<file path="src/rtl/serial_rx.sv">
// serial_rx: 8N1 UART receiver; rx -> o_data/o_valid (i_ready handshake), o_ferr/o_oerr one-cycle error pulses
module serial_rx #(
  parameter int CLK_FREQ  = 48_000_000,
  parameter int BAUD_RATE = 115_200
) (
  input  logic       clk,
  input  logic       rst,
  input  logic       rx,
  input  logic       i_ready,
  output logic       o_valid,
  output logic [7:0] o_data,
  output logic       o_ferr,
  output logic       o_oerr
);
  localparam int BAUD_CLKS = CLK_FREQ / BAUD_RATE;
  localparam int HALF_CLKS = BAUD_CLKS / 2;
  localparam int CW = $clog2(BAUD_CLKS);
  generate
    if (HALF_CLKS < 2) begin : g_bad
      $error("serial_rx: HALF_CLKS must be at least 2");
    end
  endgenerate
  typedef enum logic [2:0] {IDLE, START, DATA, STOP, BREAK} state_t;
  state_t st;
  logic [1:0] sync;
  logic [CW-1:0] cnt;
  logic [2:0] idx;
  logic [7:0] sh;
  logic rx_s, take, last_baud;
  assign rx_s = sync[1];
  assign take = o_valid && i_ready;
  assign last_baud = cnt == CW'(BAUD_CLKS - 1);
  always_ff @(posedge clk or posedge rst)
    if (rst) begin
      sync <= 2'b11;
      st <= IDLE;
      cnt <= '0;
      idx <= '0;
      sh <= '0;
      o_valid <= 1'b0;
      o_data <= 8'h00;
      o_ferr <= 1'b0;
      o_oerr <= 1'b0;
    end else begin
      sync <= {sync[0], rx};
      o_ferr <= 1'b0;
      o_oerr <= 1'b0;
      if (take) o_valid <= 1'b0;
      case (st)
        IDLE:
          if (!rx_s) begin
            st <= START;
            cnt <= '0;
          end
        START:
          if (cnt == CW'(HALF_CLKS - 1)) begin
            st <= rx_s ? IDLE : DATA;
            cnt <= '0;
            idx <= '0;
          end else cnt <= cnt + 1'b1;
        DATA:
          if (last_baud) begin
            sh <= {rx_s, sh[7:1]};
            cnt <= '0;
            idx <= idx + 3'd1;
            if (idx == 3'd7) st <= STOP;
          end else cnt <= cnt + 1'b1;
        STOP:
          if (last_baud) begin
            cnt <= '0;
            if (rx_s) begin
              st <= IDLE;
              if (!o_valid || i_ready) begin
                o_valid <= 1'b1;
                o_data <= sh;
              end else o_oerr <= 1'b1;
            end else begin
              st <= BREAK;
              o_ferr <= 1'b1;
            end
          end else cnt <= cnt + 1'b1;
        BREAK: if (rx_s) st <= IDLE;
        default: st <= IDLE;
      endcase
    end
endmodule

</file>
<file path="config.mk">
export PLATFORM = asap7
export DESIGN_NAME = serial_rx
export DESIGN_NICKNAME = d
export VERILOG_FILES = /design/src/rtl/serial_rx.sv
export SDC_FILE = /design/constraint.sdc
export NUM_CORES = 1
export LEC_CHECK = 0
export BUFFER_PORTS_ARGS = -buffer_cell BUFx2_ASAP7_75t_R
export CAP_MARGIN = 20
export CORE_UTILIZATION = 40
export CORNER = BC
export DETAILED_ROUTE_END_ITERATION = 7
export GPL_TIMING_DRIVEN = 0
export SKIP_LAST_GASP = 1
export SYNTH_ARGS = -nofsm -noshare
export SYNTH_HDL_FRONTEND = slang
export SYNTH_SLANG_ARGS = --single-unit
</file>
<file path="constraint.sdc">
# times in ps, capacitances in fF
create_clock -name clk -period 230 [get_ports clk]
set_input_delay 34.5 -clock clk [delete_from_list [all_inputs] [get_ports clk]]
set_output_delay 34.5 -clock clk [all_outputs]
set_load 0.5 [all_outputs]
</file>
==> results of run 1 <==
-- worst reg2reg max path: stages, from the launching register on --
cell and delay, ps:
DFFASRHQNx1 46, OR5x1 44, OR5x1 36, BUFx3 18
OA21x2 15, OR3x2 33, OA211x2 32
-- cell usage after synthesis --
cell type and instances:
TIEHIx1 1, OAI21x1 6, AO31x2 1, BUFx6f 1, XOR2x2 1, INVx1 25
AO21x1 1, AND3x1 7, OR2x4 2, AO32x1 1, AO33x2 1, XNOR2x2 3
NAND2x1 2, OR2x2 2, OA21x2 5, BUFx3 2, AOI22x1 2, OR3x1 7
NOR2x1 5, AOI211x1 2, OR5x1 3, AOI21x1 18, AND4x1 3, DFFASRHQNx1 36
OA211x2 3, BUFx2 5, OR4x1 2, AND5x1 3, AND2x2 22, OR3x2 5
-- flip-flops by register name, indices dropped and copies added (netlist names) --
| register | flops |
|---|---|
| cnt | 9 |
| o_data | 8 |
| sh | 8 |
| idx | 3 |
| st | 3 |
| sync | 2 |
| o_ferr | 1 |
| o_oerr | 1 |
| o_valid | 1 |
-- power by group through the flow --
stage	logic [W]	clock network [W]	registers, W
3_3_place_gp	0.0000134	0	0.000158
5_1_grt	0.0000176	0.000161	0.000153
2_1_floorplan	0.0000110	0	0.000158
4_1_cts	0.0000138	0.000156	0.000153
6_report	0.0000163	0.000151	0.000153
3_5_place_dp	0.0000134	0	0.000158
-- stage by stage --
step / utilization [%] / total power, W
4_1_cts: 49.1 / 0.000323
3_3_place_gp: 47.2 / 0.000172
3_5_place_dp: 47.2 / 0.000172
5_1_grt: 49.8 / 0.000331
2_1_floorplan: - / 0.000169
6_report: 49.8 / 0.000320
-- worst max-delay path by stage --
stage / from / end / slack (ps) / depth (start not counted)
floorplan: cnt[3] / cnt[3] / 7 / 6
global placement: cnt[3] / cnt[4] / -6 / 6
detailed placement: cnt[3] / cnt[2] / -6 / 6
CTS: cnt[3] / cnt[2] / 4 / 6
global route: cnt[4] / cnt[2] / 0.5 / 6
finish: cnt[4] / cnt[2] / 6 / 6
-- repair_timing --
action	CTS	global route
setup endpoints to repair	19	3
hold endpoints to repair	1	0
hold buffers	1	0
setup buffers	5	1
pin swaps	0	1
-- kinds of logic after synthesis --
group | share of synthesized area (%)
and+or+nand+nor | 21.9
DFF | 50.8
other | 0.163
xor gates and xnor gates | 2.39
buffers and inverters | 6.62
AOI/OAI and AO/OA | 18.2
-- area by class of cell --
class,instances,area (sq um)
clock buffers,6,0.598
tie cells,36,1.57
multi-input cells,107,11.4
fillers,366,33.2
well taps,60,1.75
repair buffers,23,1.97
inverters,25,1.09
clock inverters,2,0.160
flip-flops and latches,36,13.6
plain buffers,8,0.685
-- layer usage --
| metal | wire length [um] | vias up | share of wire (%) | track usage, % |
|---|---|---|---|---|
| M2 | 165 | 983 | 40 | 11.0 |
| M6 | 0 | 0 | 0 | 0 |
| M3 | 210 | 70 | 51 | 11.1 |
| M7 | 0 | - | 0 | 0 |
| M4 | 27 | 10 | 6.5 | 1.98 |
| M5 | 9 | 0 | 2.2 | 1.64 |
| M1 | - | 690 | - | - |
==> flow_summary.toml, run 1 <==
[placement]
hpwlAfterDp_um = 297
place_inst = 286
post_dp_cell_area_sq_um = 31.2
port_buffers = 14
dp_slack_ps = -5.71
globalplace.congestion = 0.509

[global_route]
track_usage_pct = 5.29
grt_overflow = 0
grt_pass1_vias = 1583
grt_max_degree = 37
grt_pass1_wl_um = 702

[layout]
layout_common_cells = "36 x DFFASRHQNx1, 36 x TIEHIx1, 25 x INVx1, 25 x BUFx2, 22 x AND2x2"
drive_gt1_share_pct = 34.6
area_delta_synth_final_pct = 22.3
nets = 246
design_area_sq_um = 32.9
fin_cells = 303
num_antenna_cells = 0

[floorplanning]
die_w_um = 10.2
fp.dieH_um = 10.2
die_area_sq_um = 104
io_pins = 15
placementRows = 30
fp.coreArea_sq_um = 66.0
start_util_pct = 40.7

[timing]
final-hold-violation-count = 0
fin_skew_ps = 3.58
fin_crit_ps = 224
drv_slew = 0
finalSetupViolCount = 0
tns_ps = 0
grt_setup_unrepaired = "no"
max_clock_freq_ghz = 4.47
hold_slack_ps = 3.01
tightest_slew_ps = 73.3
post-route-period-util_pct = 97.3
finalWorstSetupSlack_ps = 6.10
timing.slew.headroom_pct = 77.1

[cts]
clockBufferDepth = 2
clk_pin_slew_ps = 27
ctsResizeCount = 0
h-tree-depth = 2
cts_tree = "built"
clock_latency_ps = 39
cts_sinks = 36
cts.root.buffer_cell = "BUFx2"
cts_buffers = 5

[synth]
syn_avg_cell_area_sq_um = 0.152
synth_area_leader_cell = "DFFASRHQNx1"
synthCells = 177
syn_area_sq_um = 26.9
synth_top_area_share_pct = 50.8
ys_ff_latch = 36
synth_cell_type_count = 30
synth_warnings = 1
synthTopCellsByArea = "DFFASRHQNx1 51%, AOI21x1 7.8%, AND2x2 7.2%"
synth-seq-area-share_pct = 50.8

[critical_path]
r2r-end = "cnt[2]"
critPathMaxStageDelay_ps = 46
reg2reg_depth = 6
crit_type = "reg -> reg"
cpMostUsedCell = "OR5x1"
cp-start-kind = "flop"
worst-path-buf-inv = 1
r2r-start = "cnt[4]"
endpoint_kind = "flop"
worst-endpoint-arrival_ps = 263
crit_family = "simple AND/OR/NAND/NOR gates"
crit_chain = "OR5x1, OR5x1, BUFx3, OA21x2, OR3x2, OA211x2"
crit_fanout = 9
rrSetupSlack_ps = 6
crit_path_top_delay_cell = "DFFASRHQNx1"
required_ps = 269

[route]
antenna_left = 0
vias = 1753
dr.pass1.iters = 2
vias_per_cell = 5.79
drc = 0
wirelength_um = 413
wire_per_inst_um = 1.36
drt_iter0_markers = 22

[min_path]
hold_path_end = "sync[0]"
worstHoldStart = "rx"
hp-class = "in -> reg"
whs_path_depth = 2

[power]
p_clk_share_pct = 47.2
vdd_drop_max_uv = 2380
pwr-share-comb_pct = 5.1
p_int_w = 0.000221
p_sw_share_pct = 31.0
leakage_nw = 18.4
powerDensity_nw_per_um2 = 9740
p_sw_w = 0.0000993
power_frac_seq_pct = 47.8

[job]
cap_violations = 0

[status]
status = "finished clean"
Note: power is estimated with default switching activity, not from simulation.
==> inputs of run 2 (changes only) <==
clock period = 250 ps   (was 230 ps; I/O delays follow)
==> flow_summary.toml, run 2 (same netlist as run 1, synthesis figures left out) <==
[timing]
max_clock_freq_ghz = 4.21
drv_slew = 0
post-route-period-util_pct = 95.0
final-hold-violation-count = 0
tightest_slew_ps = 73.3
finalWorstSetupSlack_ps = 12.4
finalSetupViolCount = 0
fin_crit_ps = 238
tns_ps = 0
grt_setup_unrepaired = "no"
timing.slew.headroom_pct = 77.1
fin_skew_ps = 3.60

[critical_path]
crit_type = "reg -> reg"
critPathMaxStageDelay_ps = 56
rrSetupSlack_ps = 12
crit_path_top_delay_cell = "DFFASRHQNx1"
crit_end = "cnt[2]"
startpoint = "cnt[3]"
crit_chain = "OR5x1, OR5x1, BUFx3, OA21x2, OR3x2, OA211x2"
required_ps = 289
r2r-end = "cnt[2]"
cp-start-kind = "flop"
cpMostUsedCell = "OR5x1"
crit_fanout = 9
r2r-start = "cnt[3]"
reg2reg_depth = 6
endpoint_kind = "flop"
worst-endpoint-arrival_ps = 277

[route]
wirelength_um = 407
wl_m2_um = 164
wire_per_inst_um = 1.37
dr_wl_m4_um = 28
antenna_left = 0
dr_wl_m3_um = 204
drc = 0
dr.pass1.iters = 2
vias_per_cell = 5.80
drt_iter0_markers = 22
vias = 1722

[min_path]
hp-class = "in -> reg"

[job]
cap_violations = 0

[layout]
num_antenna_cells = 0
largest-register = "cnt"
area_delta_synth_final_pct = 20.4
largest_reg_flops = 9
layout_common_cells = "36 x DFFASRHQNx1, 36 x TIEHIx1, 25 x INVx1, 25 x BUFx2, 22 x AND2x2"
nets = 240
reg.largest.list = "cnt x9, o_data x8, sh x8"
drive_gt1_share_pct = 32.9

[floorplanning]
die_w_um = 10.2
start_util_pct = 40.7
fp.dieH_um = 10.2
placementRows = 30
die_area_sq_um = 104
io_pins = 15
fp.coreArea_sq_um = 66.0

[power]
totalPowerFinal_w = 0.000295
leakage_nw = 17.5
powerDensity_nw_per_um2 = 9110
vdd_drop_max_uv = 2190

[global_route]
grt_overflow = 0
grt_max_degree = 37
track_usage_pct = 5.21
grt_pass1_wl_um = 690
grt_pass1_vias = 1553

[placement]
dp_slack_ps = 14.3
globalplace.congestion = 0.509
hpwlAfterDp_um = 297
port_buffers = 14

[cts]
cts.root.buffer_cell = "BUFx2"
clock_latency_ps = 39
clockBufferDepth = 2
cts_buffers = 5
h-tree-depth = 2
cts_tree = "built"
cts_setup_buffers = 0
cts_sinks = 36
clk_pin_slew_ps = 27

[status]
status = "finished clean"
-- run 2: cell count changes in the layout (fill, tap and decap cells not counted), sizes merged --
cell	previous run	this run
BUF	37	31
-- run 2: critical path, delay by kind of cell (launching register included) --
kind	cells	cell delay [ps]
buffers and inverters	1	18
AOI/OAI and AO/OA	2	45
and+or+nand+nor	3	115
DFF	1	56
-- run 2: worst min-delay path by stage --
stage                       start       to  slack, ps  cells past startpoint
after global placement    sync[0]  sync[1]         31                      1
final                          rx  sync[0]          6                      2
after global routing           rx  sync[0]          4                      2
after floorplan                rx  sync[0]         28                      0
after detailed placement  sync[0]  sync[1]         31                      1
after CTS                      rx  sync[0]          5                      2
-- run 2: timing repair --
action	4_1_cts	5_1_grt
resized for setup	0	0
hold buffers	1	0
endpoints found under the hold margin	1	0
-- run 2: stage by stage --
| stage | utilization [%] | hold slack, ps | cells | area, sq um |
|---|---|---|---|---|
| 3_5_place_dp | 47.2 | 31.3 | 286 | 31.2 |
| 5_1_grt | 49.0 | 3.95 | 297 | 32.4 |
| 6_report | 49.0 | 5.70 | 297 | 32.4 |
| 4_1_cts | 48.5 | 4.92 | 295 | 32.0 |
| 3_3_place_gp | 47.2 | 31.1 | 286 | 31.2 |
| 2_1_floorplan | - | 27.5 | 212 | 28.4 |
-- run 2: layout make-up --
type / count / area (sq um)
fill: 365 / 33.7
sequential: 36 / 13.6
multi-input combinational: 107 / 11.4
tap: 60 / 1.75
tie: 36 / 1.57
timing repair buffer: 17 / 1.44
inverter: 25 / 1.09
buffer: 8 / 0.685
clock buffer: 6 / 0.598
clock inverter: 2 / 0.160
-- run 2: per-layer routing --
metal / GRT usage, % / share of wire, % / vias to the layer above
M1: - / - / 678
M2: 10.9 / 40 / 967
M4: 1.98 / 6.9 / 12
M3: 10.8 / 50 / 65
M6: 0 / 0 / 0
M5: 1.64 / 2.2 / 0
M7: 0 / 0 / -
-- run 2: power by group --
| group | internal (W) | total [W] | switching [W] |
|---|---|---|---|
| registers | 0.000141 | 0.000141 | 0.000000156 |
| logic | 0.00000374 | 0.0000150 | 0.0000113 |
| clock network | 0.0000590 | 0.000139 | 0.0000800 |
| total | 0.000203 | 0.000295 | 0.0000914 |
==> inputs of run 3 (changes only) <==
CORE_ASPECT_RATIO = 1.2   (was unset)
CTS_BUF_LIST = BUFx16f_ASAP7_75t_R   (was unset)
==> flow_summary.toml, run 3 (same netlist as run 1, synthesis figures left out) <==
[floorplanning]
placementRows = 32
io_pins = 15
die_w_um = 9.48
fp.dieH_um = 11.0
start_util_pct = 41.8
fp.coreArea_sq_um = 64.4
die_area_sq_um = 104

[layout]
num_antenna_cells = 0
reg.largest.list = "cnt x9, o_data x8, sh x8"
nets = 238
largest-register = "cnt"
layout_common_cells = "36 x DFFASRHQNx1, 36 x TIEHIx1, 25 x INVx1"
area_delta_synth_final_pct = 24.2
drive_gt1_share_pct = 32.3
fill_cells = 356
fin_cells = 299
largest_reg_flops = 9

[route]
wl_m2_um = 153
dr.pass1.iters = 3
drt_iter0_markers = 30
wirelength_um = 402
dr_wl_m4_um = 27
antenna_left = 0
vias = 1704
drc = 0
wire_per_inst_um = 1.34
dr_wl_m3_um = 210
vias_per_cell = 5.70

[timing]
final-hold-violation-count = 0
grt_setup_unrepaired = "no"
drv_slew = 0
tns_ps = 0
fin_crit_ps = 236
fin_skew_ps = 1.95
post-route-period-util_pct = 94.6
max_clock_freq_ghz = 4.23
timing.slew.headroom_pct = 63.1
tightest_slew_ps = 118
finalSetupViolCount = 0

[cts]
cts_buffers = 5
cts_tree = "built"
cts_sinks = 36
clk_pin_slew_ps = 9
clockBufferDepth = 2
clock_latency_ps = 32
ctsResizeCount = 0
cts_setup_buffers = 0
h-tree-depth = 2
ctsHoldBuffers = 0
cts.root.buffer_cell = "BUFx16f"

[global_route]
grt_overflow = 0
grt_pass1_wl_um = 710
track_usage_pct = 5.28
grt_max_degree = 37
grt_pass1_vias = 1622

[critical_path]
reg2reg_depth = 6
endpoint_kind = "flop"
cpMostUsedCell = "OR5x1"
crit_fanout = 9
cp-start-kind = "flop"
worst-path-buf-inv = 1
rrSetupSlack_ps = 14
crit_type = "reg -> reg"
worst-endpoint-arrival_ps = 263
crit_family = "simple AND/OR/NAND/NOR gates"
r2r-end = "cnt[2]"
required_ps = 277
r2r-start = "cnt[0]"
crit_chain = "OR5x1, OR5x1, BUFx3, OA21x2, OR3x2, OA211x2"
critPathMaxStageDelay_ps = 53
crit_path_top_delay_cell = "DFFASRHQNx1"

[power]
leakage_nw = 18.6
p_clk_share_pct = 64.6
vdd_drop_max_uv = 3830
p_sw_w = 0.000111
p_int_w = 0.000333
powerDensity_nw_per_um2 = 13300
pwr-share-comb_pct = 3.2
p_sw_share_pct = 24.9
power_frac_seq_pct = 32.2

[placement]
hpwlAfterDp_um = 292
globalplace.congestion = 0.514
place_inst = 290
port_buffers = 14

[job]
cap_violations = 0

[min_path]
whs_path_depth = 1
worstHoldStart = "rx"
hold_path_end = "sync[0]"
hp-class = "in -> reg"

[status]
status = "finished clean"
## run 3: layer usage
metal  share of wire (%)  global-route usage (%)  vias up
M2                    38                    10.9      961
M6                     0                       0        0
M3                    52                    10.8       56
M5                   2.5                    2.00        0
M4                   6.7                    2.15       13
M1                     -                       -      674
M7                     0                       0        -
## run 3: metrics by stage
stage	worst slack, ps	instance area (sq um)	power (W)	util [%]	hold slack, ps
2_1_floorplan	27.1	28.4	0.000156	-	27.5
3_3_place_gp	14.4	31.3	0.000158	48.6	31.2
3_5_place_dp	15.7	31.3	0.000158	48.6	31.3
4_1_cts	14.7	33.1	0.000446	51.4	4.86
5_1_grt	7.18	33.4	0.000456	51.9	4.52
6_report	13.6	33.4	0.000444	51.9	5.57
## run 3: final cells by class
class                           instances  area, sq um  share of cell area (%)
Clock inverter                          3        0.219                   0.655
Tie cell                               36         1.57                    4.72
Buffer                                  8        0.685                    2.05
Tap cell                               64         1.87                    5.59
Timing Repair Buffer                   15         1.28                    3.84
Sequential cell                        36         13.6                    40.9
Inverter                               25         1.09                    3.28
Clock buffer                            5         1.60                    4.80
Multi-Input combinational cell        107         11.4                    34.2
## run 3: worst max path at each step
stage / startpoint / end / slack (ps) / depth (start not counted)
after detailed placement: cnt[3] / cnt[2] / 16 / 6
final: cnt[0] / cnt[2] / 14 / 6
after global placement: cnt[3] / cnt[2] / 14 / 6
after floorplan: cnt[3] / cnt[3] / 27 / 6
after global routing: cnt[0] / cnt[2] / 7 / 6
after CTS: cnt[3] / cnt[2] / 15 / 6
## run 3: power groups by stage
stage               Sequential [W]  Clock, W  Combinational [W]
floorplan                 0.000146         0          0.0000101
detailed placement        0.000146         0          0.0000124
CTS                       0.000143  0.000290          0.0000124
finish                    0.000143  0.000287          0.0000142
global route              0.000143  0.000298          0.0000154
global placement          0.000146         0          0.0000123
